File: config.mk
export PLATFORM = ihp-sg13g2
export DESIGN_NAME = lock_access_controller
export DESIGN_NICKNAME = d
export VERILOG_FILES = /design/src/rtl/lock_access_controller.sv
export SDC_FILE = /design/constraint.sdc
export NUM_CORES = 1
export LEC_CHECK = 0
export ABC_AREA = 1
export BUFFER_PORTS_ARGS = -buffer_cell sg13g2_buf_2
export CAP_MARGIN = 20
export CORE_MARGIN = 30
export CORE_UTILIZATION = 58
export DETAILED_ROUTE_END_ITERATION = 6
export HOLD_SLACK_MARGIN = 0.02
export PLACE_DENSITY = 0.8
export REMOVE_ABC_BUFFERS = 1
export SYNTH_ARGS = -nofsm -noshare
export SYNTH_HDL_FRONTEND = slang
export SYNTH_SLANG_ARGS = --single-unit
File: constraint.sdc
create_clock -name sys_clk -period 1.24 [get_ports sys_clk]
set_input_delay 0.062 -clock sys_clk [delete_from_list [all_inputs] [get_ports sys_clk]]
set_output_delay 0.062 -clock sys_clk [all_outputs]
set_load 0.03 [all_outputs]
File: src/rtl/lock_access_controller.sv
// lock_access_controller
//   Serial code-entry sequencer. Collects CODE_LEN bits (first bit ends up as
//   MSB), compares against a programmable code register, opens the lock for
//   UNLOCK_CYCLES cycles on a match, and enforces a LOCKOUT_CYCLES alarm after
//   MAX_FAILS consecutive mismatches. While open, the code can be reprogrammed.
//
// Ports
//   sys_clk   in   system clock, rising edge
//   reset     in   asynchronous active-high reset
//   bit_valid in   single-cycle strobe qualifying bit_in
//   bit_in    in   entered code bit
//   abort     in   drop a partial entry / programming sequence
//   prog_en   in   request reprogramming (only honoured while open)
//   unlocked  out  high while in OPEN
//   alarm     out  high while in LOCKOUT
//   fail_cnt  out  consecutive failed-check count
//   state     out  encoded FSM state
module lock_access_controller #(
  parameter int                  CODE_LEN       = 4,
  parameter logic [CODE_LEN-1:0] DEFAULT_CODE   = 4'b1010,
  parameter int                  MAX_FAILS      = 3,
  parameter int                  UNLOCK_CYCLES  = 8,
  parameter int                  LOCKOUT_CYCLES = 16
) (
  input  logic       sys_clk,
  input  logic       reset,
  input  logic       bit_valid,
  input  logic       bit_in,
  input  logic       abort,
  input  logic       prog_en,
  output logic       unlocked,
  output logic       alarm,
  output logic [2:0] fail_cnt,
  output logic [2:0] state
);

  typedef enum logic [2:0] {
    S_IDLE    = 3'd0,
    S_ENTRY   = 3'd1,
    S_CHECK   = 3'd2,
    S_OPEN    = 3'd3,
    S_LOCKOUT = 3'd4,
    S_PROGRAM = 3'd5
  } state_t;

  localparam int TMAX = (UNLOCK_CYCLES > LOCKOUT_CYCLES) ? UNLOCK_CYCLES : LOCKOUT_CYCLES;
  localparam int TW   = $clog2(TMAX + 1);
  localparam int CW   = $clog2(CODE_LEN + 1);

  localparam logic [TW-1:0] UNLOCK_LD  = TW'(UNLOCK_CYCLES - 1);
  localparam logic [TW-1:0] LOCKOUT_LD = TW'(LOCKOUT_CYCLES - 1);
  localparam logic [CW-1:0] LAST_BIT   = CW'(CODE_LEN - 1);
  localparam logic [2:0]    MAX_F      = 3'(MAX_FAILS);

  state_t              state_q;
  logic [CODE_LEN-1:0] sr_q;
  logic [CODE_LEN-1:0] code_reg;
  logic [CW-1:0]       cnt_q;
  logic [TW-1:0]       timer_q;
  logic [2:0]          fail_q;

  // Shift path shared by ENTRY and PROGRAM; first bit entered lands in the MSB.
  logic [CODE_LEN-1:0] sr_next;
  assign sr_next = {sr_q[CODE_LEN-2:0], bit_in};

  always_ff @(posedge sys_clk or posedge reset) begin
    if (reset) begin
      state_q  <= S_IDLE;
      sr_q     <= '0;
      code_reg <= DEFAULT_CODE;
      cnt_q    <= '0;
      timer_q  <= '0;
      fail_q   <= '0;
    end else begin
      case (state_q)
        S_IDLE: begin
          if (bit_valid) begin
            sr_q    <= sr_next;
            cnt_q   <= CW'(1);
            state_q <= S_ENTRY;
          end
        end

        S_ENTRY: begin
          if (abort) begin
            sr_q    <= '0;
            cnt_q   <= '0;
            state_q <= S_IDLE;
          end else if (bit_valid) begin
            sr_q <= sr_next;
            if (cnt_q == LAST_BIT) begin
              cnt_q   <= '0;
              state_q <= S_CHECK;
            end else begin
              cnt_q <= cnt_q + CW'(1);
            end
          end
        end

        S_CHECK: begin
          if (sr_q == code_reg) begin
            fail_q  <= '0;
            timer_q <= UNLOCK_LD;
            state_q <= S_OPEN;
          end else begin
            // Saturate rather than wrap; in practice lockout is reached first.
            if (fail_q < MAX_F) fail_q <= fail_q + 3'd1;
            if (fail_q + 3'd1 >= MAX_F) begin
              timer_q <= LOCKOUT_LD;
              state_q <= S_LOCKOUT;
            end else begin
              state_q <= S_IDLE;
            end
          end
        end

        S_OPEN: begin
          // Reprogramming request wins over timer expiry.
          if (prog_en) begin
            cnt_q   <= '0;
            state_q <= S_PROGRAM;
          end else if (timer_q == '0) begin
            state_q <= S_IDLE;
          end else begin
            timer_q <= timer_q - TW'(1);
          end
        end

        S_PROGRAM: begin
          if (abort) begin
            cnt_q   <= '0;
            state_q <= S_IDLE;
          end else if (bit_valid) begin
            sr_q <= sr_next;
            if (cnt_q == LAST_BIT) begin
              code_reg <= sr_next;
              cnt_q    <= '0;
              state_q  <= S_IDLE;
            end else begin
              cnt_q <= cnt_q + CW'(1);
            end
          end
        end

        S_LOCKOUT: begin
          if (timer_q == '0) begin
            fail_q  <= '0;
            state_q <= S_IDLE;
          end else begin
            timer_q <= timer_q - TW'(1);
          end
        end

        default: state_q <= S_IDLE;
      endcase
    end
  end

  assign unlocked = (state_q == S_OPEN);
  assign alarm    = (state_q == S_LOCKOUT);
  assign fail_cnt = fail_q;
  assign state    = state_q;

endmodule

# ---- Yosys cells after proc, flatten, opt, wreduce, memory -nomap -nowiden
# Index checks and enable logic that the tools add are counted.
dict set report op_classes {
  reduce_logical 13
  n_eq_ne 19
  muxes 30
  magnitude_cmp 2
  bitwise 1
  n_addsub 3
}
# cell n
set ops {}
lappend ops {{$mux 3} 18}
lappend ops {{$mux 5} 4}
lappend ops {{$ne 3x3->1 const B} 6}
lappend ops {{$pmux 3 s6} 1}
lappend ops {{$pmux 5 s3} 1}
lappend ops {{$mux 4} 3}
lappend ops {{$pmux 4 s3} 1}
lappend ops {{$eq 3x2->1 const B} 3}
lappend ops {{$pmux 3 s3} 1}
lappend ops {{$reduce_bool 3->1} 3}
lappend ops {{$ne 2x2->1 const B} 4}
lappend ops {{$reduce_and 4->1} 2}
lappend ops {{$add 3x1->3 const B} 2}
lappend ops {{$eq 3x3->1 const B} 2}
lappend ops {{$pmux 3 s2} 1}
lappend ops {{$reduce_and 3->1} 2}
lappend ops {{$logic_not 5->1} 1}
lappend ops {{$reduce_and 5->1} 1}
lappend ops {{$sub 5x1->5 const B} 1}
lappend ops {{$eq 4x4->1} 1}
lappend ops {{$eq 3x1->1 const B} 1}
lappend ops {{$ge 3x2->1 const B} 1}
lappend ops {{$logic_not 3->1} 1}
lappend ops {{$lt 3x2->1 const B} 1}
lappend ops {{other kinds (6)} 6}
dict set report totals {
  out_inout_bits 8
  inputBits 6
  wordCells 74
  reg_bits 22
}

# ---- Logic depth before layout (Yosys ltp)
# Gate-level depths: netlist (run 1).
dict set report logic_depth {
  depth_word 5
  depth_mapped 9
  ltp_nobuf 8
}

# ---- Worst setup path before layout (run 1)
# OpenSTA, ideal clock, no wires.
dict set report synth_path {
  path_type {reg2reg}
  start {register state_q[1], in the netlist state[1]}
  end {register timer_q[3]}
  slack_ns -0.038
  stages_incl_launch_ff 9
  t_required_ns 1.123
  arrival_ns 1.161
  n_path_buf 0
  period_less_slack_ns 1.278
  setup_ns 0.117
  cell_sequence {dfrbpq_1 > inv_2 > nor3_2 > nor2_2 > nor2_1 > nor2_2 > nand2_2 > nand2_1 > nand2_1}
}
dict set report synth_via {
  elab_chain_len 3
  word_cells_on_any_way 8
  cone_classes {eq/ne (5); mux (1); reduce/logical (2)}
}
# element line
set synth_lines {}
lappend synth_lines {{start: declaration} 55} ;# state_t state_q;
lappend synth_lines {{start signal: assignment} 68} ;# state_q <= S_IDLE;
lappend synth_lines {{start signal: assignment} 80} ;# state_q <= S_ENTRY;
lappend synth_lines {{start signal: assignment} 88} ;# state_q <= S_IDLE;
lappend synth_lines {{$eq 3x2->1 *} n/a}
lappend synth_lines {{named net unlocked} 31} ;# output logic unlocked,
lappend synth_lines {{$ne 2x2->1 (no line) / $reduce_bool 3->1 (equally long branches)} n/a}
lappend synth_lines {{$reduce_and 3->1 (no line)} n/a}
lappend synth_lines {{end signal: assignment} 125} ;# timer_q <= timer_q - TW'(1);
lappend synth_lines {{end signal: assignment} 150} ;# timer_q <= timer_q - TW'(1);
lappend synth_lines {{end: declaration} 59} ;# logic [TW-1:0] timer_q;
# Mark *: on every way through the listed nets, which the timed path passes. The rest lies on a longest branch.
# A chain may end at the register's enable or synchronous reset.

# ---- Worst setup path after layout (run 1)
dict set report layout_path {
  start {register state_q[0], in the netlist state[0]}
  end {register timer_q[1]}
}
dict set report layout_via {
  elab_chain_len 3
  word_cells_on_any_way 8
  cone_classes {eq/ne (5); mux (1); reduce/logical (2)}
}
# element line
set layout_lines {}
lappend layout_lines {{$eq 3x2->1 / $eq 3x3->1 (equally long branches)} 75} ;# case (state_q)
lappend layout_lines {{$ne 3x3->1 (no line) (tied with other cells)} n/a}
lappend layout_lines {{$reduce_and 3->1 (no line)} n/a}
# Several ways; a longest one is shown, not always the timed one.

==> results of run 1 <==
==> worst max-delay path: stages (launching register included) <==
cell	delay (ns)
dfrbpq_1	0.29
inv_4	0.07
nor3_2	0.22
nor2_2	0.10
nor2_1	0.09
nor2_2	0.10
nand2_2	0.07
nand2_1	0.07
nand2_1	0.04
==> timing repair <==
item / in CTS / in global routing
gates resized for setup: 0 / 3
setup buffers: 0 / 2
setup endpoints to repair: 0 / 17
==> stage by stage <==
step	area (µm²)	utilization, %
after floorplan	2390	-
final	2660	64.4
after detailed placement	2580	62.3
after global routing	2660	64.4
after global placement	2580	62.3
after CTS	2630	63.7
==> cells in the final DEF (no fill, tap or decap), drive strengths merged <==
master / synthesis / routed
nor3: 10 / 10
dfrbpq: 22 / 22
nand3b: 1 / 1
inv: 20 / 22
nand2: 41 / 41
a21o: 1 / 1
nor2: 23 / 23
nand4: 2 / 2
xnor2: 5 / 5
nor4: 1 / 1
buf: 2 / 29
a22oi: 2 / 2
nand2b: 1 / 1
nand3: 17 / 17
a21oi: 8 / 8
and2: 1 / 1
mux2: 2 / 2
o21ai: 9 / 9
xor2: 4 / 4
nor2b: 3 / 3
==> where the power goes <==
part / switching (µW) / internal [µW]
Clock: 149 / 85.6
Sequential: 214 / 1330
Combinational: 663 / 439
Total: 1030 / 1850
==> cell families (layout without fill, tap and decap cells) <==
logic type,after synthesis,count (layout),share of synthesized area [%]
compound gates,20,20,7.78
xor+xnor,9,9,5.39
buf+inv,22,51,6.06
flops,22,22,44.5
mux,2,2,1.50
simple gates,100,100,34.8
==> area by class of cell <==
class                   count  area (µm²)
clock buffers               5        45.4
clock inverters             2        10.9
fillers                   237        1470
inverters                  20         116
multi-input cells         131        1210
flip-flops and latches     22        1080
repair buffers             24         198
==> final timing paths <==
check | end | slack [ns] | cells past startpoint
worst max-delay path | timer_q[1]$_DFFE_PP0P_ | 0.07 | 8
worst min-delay path | sr_q[0]$_DFFE_PP0P_ | 0.06 | 3
worst max register to register | timer_q[1]$_DFFE_PP0P_ | 0.07 | 8
worst min register to register | cnt_q[2]$_DFFE_PP0P_ | 0.28 | 2
max in group asynchronous | timer_q[0]$_DFFE_PP0P_ | 0.85 | 3
min in group asynchronous | sr_q[1]$_DFFE_PP0P_ | 0.10 | 2
==> metal layers <==
metal   vias up  share of wire, %  GRT usage [%]
Metal1      645                 -              -
Metal2      580                52           9.72
Metal3       27                46           6.33
Metal4        0               2.0              0
Metal5        -                 0              0
==> out/metrics.yaml, run 1 <==
final.setup.worst_slack_ns: 0.0733
largest_reg_flops: 5
dieArea_mm2: 0.0155
drv_slew: 0
status: "finished clean"
yosysTopAreaCell: "dfrbpq_1"
synth_most_common_cell: "nand2_1"
numClockSinks: 22
hold_viol: 0
grt_max_degree: 9
holdWs_ns: 0.0583
skew_ns: 0.0102
rsz0062_at_grt: "false"
worstHoldStart: "bit_in"
layout.nets: 210
finalSetupViolCount: 0
placed_cells: 195
die_w_um: 125
ys_warn_count: 1
crit_start: "state[0]$_DFFE_PP0P_"
start_util_pct: 58.6
ioPinCount: 14
num_antenna_cells: 0
path_class: "register to register"
wl_um: 4300
synthCells: 175
wl_metal3_um: 2000
crit_arrival_ns: 1.24
crit_fanout: 6
grt_pass1_wl_um: 6900
postCtsHoldBufs: 0
worstSkewPairLatency_ns: 0.20
startpoint_type: "register"
fmax_mhz: 857
rows: 17
end_kind: "register"
postRouteAntennaNets: 0
num_vias: 1252
overflow: 0
vias_per_cell: 6.14
die_h_um: 125
clockBufferDepth: 2
coreArea_mm2: 0.00413
area_delta_synth_final_pct: 9.88
track_usage_pct: 3.92
synth_area_leaders: "dfrbpq_1 44%, nand2_1 12%, nand3_1 6.4%"
fin_crit_ns: 1.17
crit_required_ns: 1.31
cts_tree: "done"
maxCapViolCount: 0
min_period_over_period_pct: 94.1
ir_worst_vdd_v: 0.00857
yosys-top-cells-count: "39 x nand2_1, 22 x dfrbpq_1, 19 x nor2_1"
worst_slew_pin_slew_ns: 0.355
min_path_type: "input port to register"
dp_hpwl_um: 3550
fin_setup_tns_ns: 0
timing.rr.start: "state[0]$_DFFE_PP0P_"
drive_gt1_share_pct: 15.7
wl_metal4_um: 88
cts_buffers: 5
first_pass_iters: 4
drv_fanout: 0
drt_iter0_drc: 100
yosys.cell_types.count: 26
p_leak_uw: 0.101
n_tap_cell: 0
dp_slack_ns: 0.0804
place_congestion: 0.521
clockRootBuffer: "buf_2"
seq_area_frac_synth_pct: 44.5
wl_per_cell_um: 21.1
power_density_mw_per_mm2: 1080
max_slew_margin_pct: 85.8
grt_pass1_vias: 1171
ys_ff_latch: 22
fin_cells: 204
drc_errors: 0
htree_levels: 2
path_clk_slew_ns: 0.07
p_total_uw: 2880
grt_antenna_before_repair: 0
port_buffers: 13
wl_metal2_um: 2210
synth-main-ff-cell: "dfrbpq_1"
synth_top_area_share_pct: 44.5
avgSynthCellArea_um2: 13.9
netlist_area_mm2: 0.00242
Power figures use the tool's default switching activity.
==> run 2, diff against run 1 <==
--- a/config.mk
+++ b/config.mk
@@ -9,10 +9,11 @@
 export BUFFER_PORTS_ARGS = -buffer_cell sg13g2_buf_2
 export CAP_MARGIN = 20
 export CORE_MARGIN = 30
-export CORE_UTILIZATION = 58
+export CORE_UTILIZATION = 63
 export DETAILED_ROUTE_END_ITERATION = 6
+export GPL_TIMING_DRIVEN = 0
 export HOLD_SLACK_MARGIN = 0.02
-export PLACE_DENSITY = 0.8
+export PLACE_DENSITY = 0.86
 export REMOVE_ABC_BUFFERS = 1
 export SYNTH_ARGS = -nofsm -noshare
 export SYNTH_HDL_FRONTEND = slang
==> constraint.sdc (replaced) <==
create_clock -name sys_clk -period 1.38 [get_ports sys_clk]
set_input_delay 0.069 -clock sys_clk [delete_from_list [all_inputs] [get_ports sys_clk]]
set_output_delay 0.069 -clock sys_clk [all_outputs]
set_load 0.03 [all_outputs]
==> run 2 against run 1 <==
Via count shrank 2.6%; combinational power shrank 10%; critical path type unchanged; non-clock buffer count shrank 4; register-to-register slack gained 0.02 ns; clock power shrank 5%; total power shrank 10%.
==> out/metrics.yaml, run 2 (synthesized netlist as in run 1, its figures left out) <==
fin_crit_ns: 1.28
crit_buf_inv: 1
min_path_type: "input port to register"
finalSetupViolCount: 0
cp_slowest_stage_delay_ns: 0.27
die_h_um: 122
layout_common_cells: "39 x nand2_1, 21 x dfrbpq_1, 20 x inv_1, 19 x nor2_1, 19 x buf_2"
vias_per_cell: 6.10
drt_iter0_drc: 151
wl_per_cell_um: 22.1
maxCapViolCount: 0
fin_area_mm2: 0.00263
dp_hpwl_um: 3470
fillers: 185
rows: 16
hold_viol: 0
place_area_mm2: 0.00255
port_buffers: 13
min_period_over_period_pct: 93.0
slowest_stage: "nor3_1"
final_common_cell: "nand2_1"
cts_tree: "done"
clockBufferDepth: 2
regToRegSetupSlack_ns: 0.1
largest_reg_flops: 5
crit_path_frequent_cell: "nand2_1"
worstSkewPairLatency_ns: 0.21
drv_slew: 0
skew_ns: 0.0172
startpoint_type: "register"
ir_worst_vdd_v: 0.00760
overflow: 0
drv_fanout: 0
status: "finished clean"
die_w_um: 122
numClockSinks: 22
crit_arrival_ns: 1.38
grt_antenna_before_repair: 0
grt_max_degree: 9
htree_levels: 2
wl_metal2_um: 2300
path_class: "register to register"
wl_metal3_um: 1900
ioPinCount: 14
max_slew_margin_pct: 86.4
power_density_mw_per_mm2: 983
crit_required_ns: 1.48
fin_setup_tns_ns: 0
num_antenna_cells: 0
clockRootBuffer: "buf_2"
wl_metal4_um: 204
rsz0062_at_grt: "false"
area_delta_synth_final_pct: 8.46
grt_pass1_vias: 1183
n_tap_cell: 0
coreArea_mm2: 0.00372
crit_chain: "buf_2, nor3_1, nor2_1, o21ai_1, nand2_1, nor2_1, nand2_1, nand2_1"
worst_slew_pin_slew_ns: 0.341
drc_errors: 0
fmax_mhz: 779
wl_um: 4410
start_util_pct: 65.2
track_usage_pct: 4.36
drive_gt1_share_pct: 16.0
num_vias: 1219
first_pass_iters: 4
crit_fanout: 8
layout.nets: 206
path_clk_slew_ns: 0.08
grt_pass1_wl_um: 6960
place_congestion: 0.505
cts_buffers: 5
p_leak_uw: 0.0787
dieArea_mm2: 0.0149
crit_family: "simple AND/OR/NAND/NOR gates"
end_kind: "register"
postRouteAntennaNets: 0
-- run 2: tightest hold or removal path, cell delays in order --
cell and delay (ns):
buf_2 0.06, nor2_1 0.07, nor3_1 0.04
-- run 2: timing repair --
action | 4_1_cts | 5_1_grt
setup buffers | 0 | 2
endpoints found under the hold margin | 0 | 0
setup endpoints to repair | 0 | 9
hold buffers | 0 | 0
gates resized for setup | 0 | 2
-- run 2: worst paths after layout --
kind                       cells after the start                 start                 endpoint
max                                            8  state[2]$_DFFE_PP0P_     cnt_q[1]$_DFFE_PP0P_
min                                            3                bit_in      sr_q[0]$_DFFE_PP0P_
max reg2reg                                    8  state[2]$_DFFE_PP0P_     cnt_q[1]$_DFFE_PP0P_
min reg2reg                                    2  cnt_q[2]$_DFFE_PP0P_     cnt_q[2]$_DFFE_PP0P_
max in group asynchronous                      3                 reset  fail_cnt[0]$_DFFE_PP0P_
min in group asynchronous                      3                 reset     state[2]$_DFFE_PP0P_
-- run 2: where the power goes --
group          switching (µW)  internal, µW
combinational             604           385
sequential                178          1190
clock                     147          77.1
total                     930          1650
-- run 2: layout make-up --
cell class | instances | area [µm²] | share of cell area [%]
Multi-Input combinational cell | 131 | 1200 | 45.6
Sequential cell | 22 | 1080 | 41.1
Timing Repair Buffer | 20 | 178 | 6.76
Inverter | 20 | 116 | 4.42
Clock buffer | 5 | 45.4 | 1.73
Clock inverter | 2 | 10.9 | 0.414
-- run 2: stage by stage --
step	setup slack, ns	hold slack, ns	total power [µW]	utilization [%]	cells
2_1_floorplan	0.101	0.187	2090	-	173
3_3_place_gp	0.211	0.258	2280	67.6	186
3_5_place_dp	0.120	0.262	2360	68.6	191
4_1_cts	0.0683	0.0439	2580	70.1	198
5_1_grt	0.0253	0.0465	2760	70.8	200
6_report	0.0962	0.0535	2580	70.8	200
-- run 2: metal layers --
metal   vias to the layer above  global-route usage (%)  share of wire, %
Metal3                       46                    6.58                43
Metal4                        0                       0               4.6
Metal2                      536                    11.4                52
Metal5                        -                       0                 0
Metal1                      637                       -                 -
==> run 3, diff against run 2 <==
--- a/config.mk
+++ b/config.mk
@@ -10,8 +10,8 @@
 export CAP_MARGIN = 20
 export CORE_MARGIN = 30
 export CORE_UTILIZATION = 63
+export CTS_CLUSTER_SIZE = 5
 export DETAILED_ROUTE_END_ITERATION = 6
-export GPL_TIMING_DRIVEN = 0
 export HOLD_SLACK_MARGIN = 0.02
 export PLACE_DENSITY = 0.86
 export REMOVE_ABC_BUFFERS = 1
==> constraint.sdc (replaced) <==
create_clock -name sys_clk -period 1.38 [get_ports sys_clk]
set_input_delay 0.138 -clock sys_clk [delete_from_list [all_inputs] [get_ports sys_clk]]
set_output_delay 0.138 -clock sys_clk [all_outputs]
set_load 0.03 [all_outputs]
==> run 3 against run 2 <==
Wire length shrank 2.4%; clock power shrank 4%; hold slack gained 0.070 ns; worst setup slack gained 0.036 ns; sequential power is essentially flat; maximum frequency grew 2.9%; largest cell class unchanged; first-iteration DRC count shrank 30%; design area shrank 0.69%; combinational power shrank 0.9%.
==> out/metrics.yaml, run 3 (synthesized netlist as in run 1, its figures left out) <==
crit_chain: "inv_2, nor3_2, buf_1, buf_2"
crit_required_ns: 1.24
cts_tree: "done"
fin_cells: 199
skew_ns: 0.0128
ioPinCount: 14
final_common_cell: "nand2_1"
worstSkewPairLatency_ns: 0.20
holdWs_ns: 0.123
reg2reg_to: "cnt_q[1]$_DFFE_PP0P_"
min_period_over_period_pct: 90.4
num_antenna_cells: 0
cp_slowest_stage_delay_ns: 0.30
track_usage_pct: 4.28
port_buffers: 13
cts_buffers: 5
numClockSinks: 22
die_w_um: 122
path_class: "register to primary output"
drv_fanout: 0
finalSetupViolCount: 0
drive_gt1_share_pct: 14.6
clockRootBuffer: "buf_2"
dieArea_mm2: 0.0149
ir_worst_vdd_v: 0.0117
p_total_uw: 2570
grt_pass1_vias: 1204
drt_iter0_drc: 106
worstHoldStart: "bit_in"
coreArea_mm2: 0.00372
max_slew_margin_pct: 85.5
end_kind: "primary output"
wl_metal3_um: 1940
placed_cells: 192
layout_common_cells: "39 x nand2_1, 22 x dfrbpq_1, 20 x inv_1, 19 x nor2_1, 18 x buf_2"
start_util_pct: 65.2
crit_family: "buffers and inverters"
crit_buf_inv: 3
top_layer: "Metal4"
largest_reg_flops: 5
worst_slew_pin_slew_ns: 0.363
power_density_mw_per_mm2: 984
place_congestion: 0.512
hold_viol: 0
wl_metal4_um: 156
wl_um: 4310
first_pass_iters: 4
htree_levels: 2
fin_setup_tns_ns: 0
grt_max_degree: 9
dp_hpwl_um: 3430
wl_per_cell_um: 21.6
status: "finished clean"
post-cts-setup-buffers: 0
slowest_stage: "dfrbpq_1"
layout.nets: 205
clockBufferDepth: 2
timing.rr.start: "state[1]$_DFFE_PP0P_"
regToRegSetupSlack_ns: 0.18
maxCapViolCount: 0
crit_arrival_ns: 1.11
min_path_type: "input port to register"
crit_fanout: 7
die_h_um: 122
overflow: 0
rows: 16
path_clk_slew_ns: 0.07
r2r_cells: 8
holdPathStages: 3
hold-path-endpoint: "sr_q[0]$_DFFE_PP0P_"
postCtsHoldBufs: 0
wl_metal2_um: 2210
grt_antenna_before_repair: 0
ctsResizeCount: 0
area_delta_synth_final_pct: 7.71
num_vias: 1183
n_tap_cell: 0
rsz0062_at_grt: "false"
drc_errors: 0
grt_pass1_wl_um: 7090
startpoint_type: "register"
vias_per_cell: 5.94
drv_slew: 0
p_leak_uw: 0.0779
fin_crit_ns: 1.25
fmax_mhz: 802
postRouteAntennaNets: 0
## run 3: final cells by class
cell class | count | area [µm²]
Multi-Input combinational cell | 131 | 1200
Fill cell | 202 | 1100
Clock buffer | 5 | 45.4
Sequential cell | 22 | 1080
Clock inverter | 2 | 10.9
Timing Repair Buffer | 19 | 161
Inverter | 20 | 116
## run 3: worst max path at each step
stage                               from                     end  slack [ns]  depth (start not counted)
floorplan           state[1]$_DFFE_PP0P_  timer_q[3]$_DFFE_PP0P_        0.10                          8
global placement    state[1]$_DFFE_PP0P_  timer_q[3]$_DFFE_PP0P_        0.27                          8
detailed placement  state[1]$_DFFE_PP0P_    cnt_q[1]$_DFFE_PP0P_        0.22                          8
CTS                 state[1]$_DFFE_PP0P_                unlocked        0.12                          4
global route        state[1]$_DFFE_PP0P_                unlocked        0.03                          4
finish              state[1]$_DFFE_PP0P_                unlocked        0.13                          4
## run 3: layer usage
| metal | up-vias | GRT usage [%] |
|---|---|---|
| Metal1 | 637 | - |
| Metal2 | 507 | 10.6 |
| Metal3 | 39 | 6.92 |
| Metal4 | 0 | 0.0322 |
| Metal5 | - | 0 |
## run 3: through the flow
stage / worst slack (ns) / cell area (µm²) / utilization [%]
floorplan: 0.101 / 2390 / -
global placement: 0.273 / 2550 / 68.8
detailed placement: 0.219 / 2550 / 68.8
CTS: 0.124 / 2610 / 70.3
global route: 0.0335 / 2610 / 70.3
finish: 0.132 / 2610 / 70.3
## run 3: worst reg2reg max path: stages, from the launching register on
cell,delay [ns]
dfrbpq_1,0.30
inv_2,0.10
nor3_2,0.21
nor2_1,0.10
o21ai_1,0.08
nand2_1,0.11
nor2_1,0.09
nand2_1,0.06
nand2_1,0.03
## run 3: where the power goes
group	switching, µW	internal [µW]
Sequential	182	1190
Combinational	595	385
Clock	138	77.0
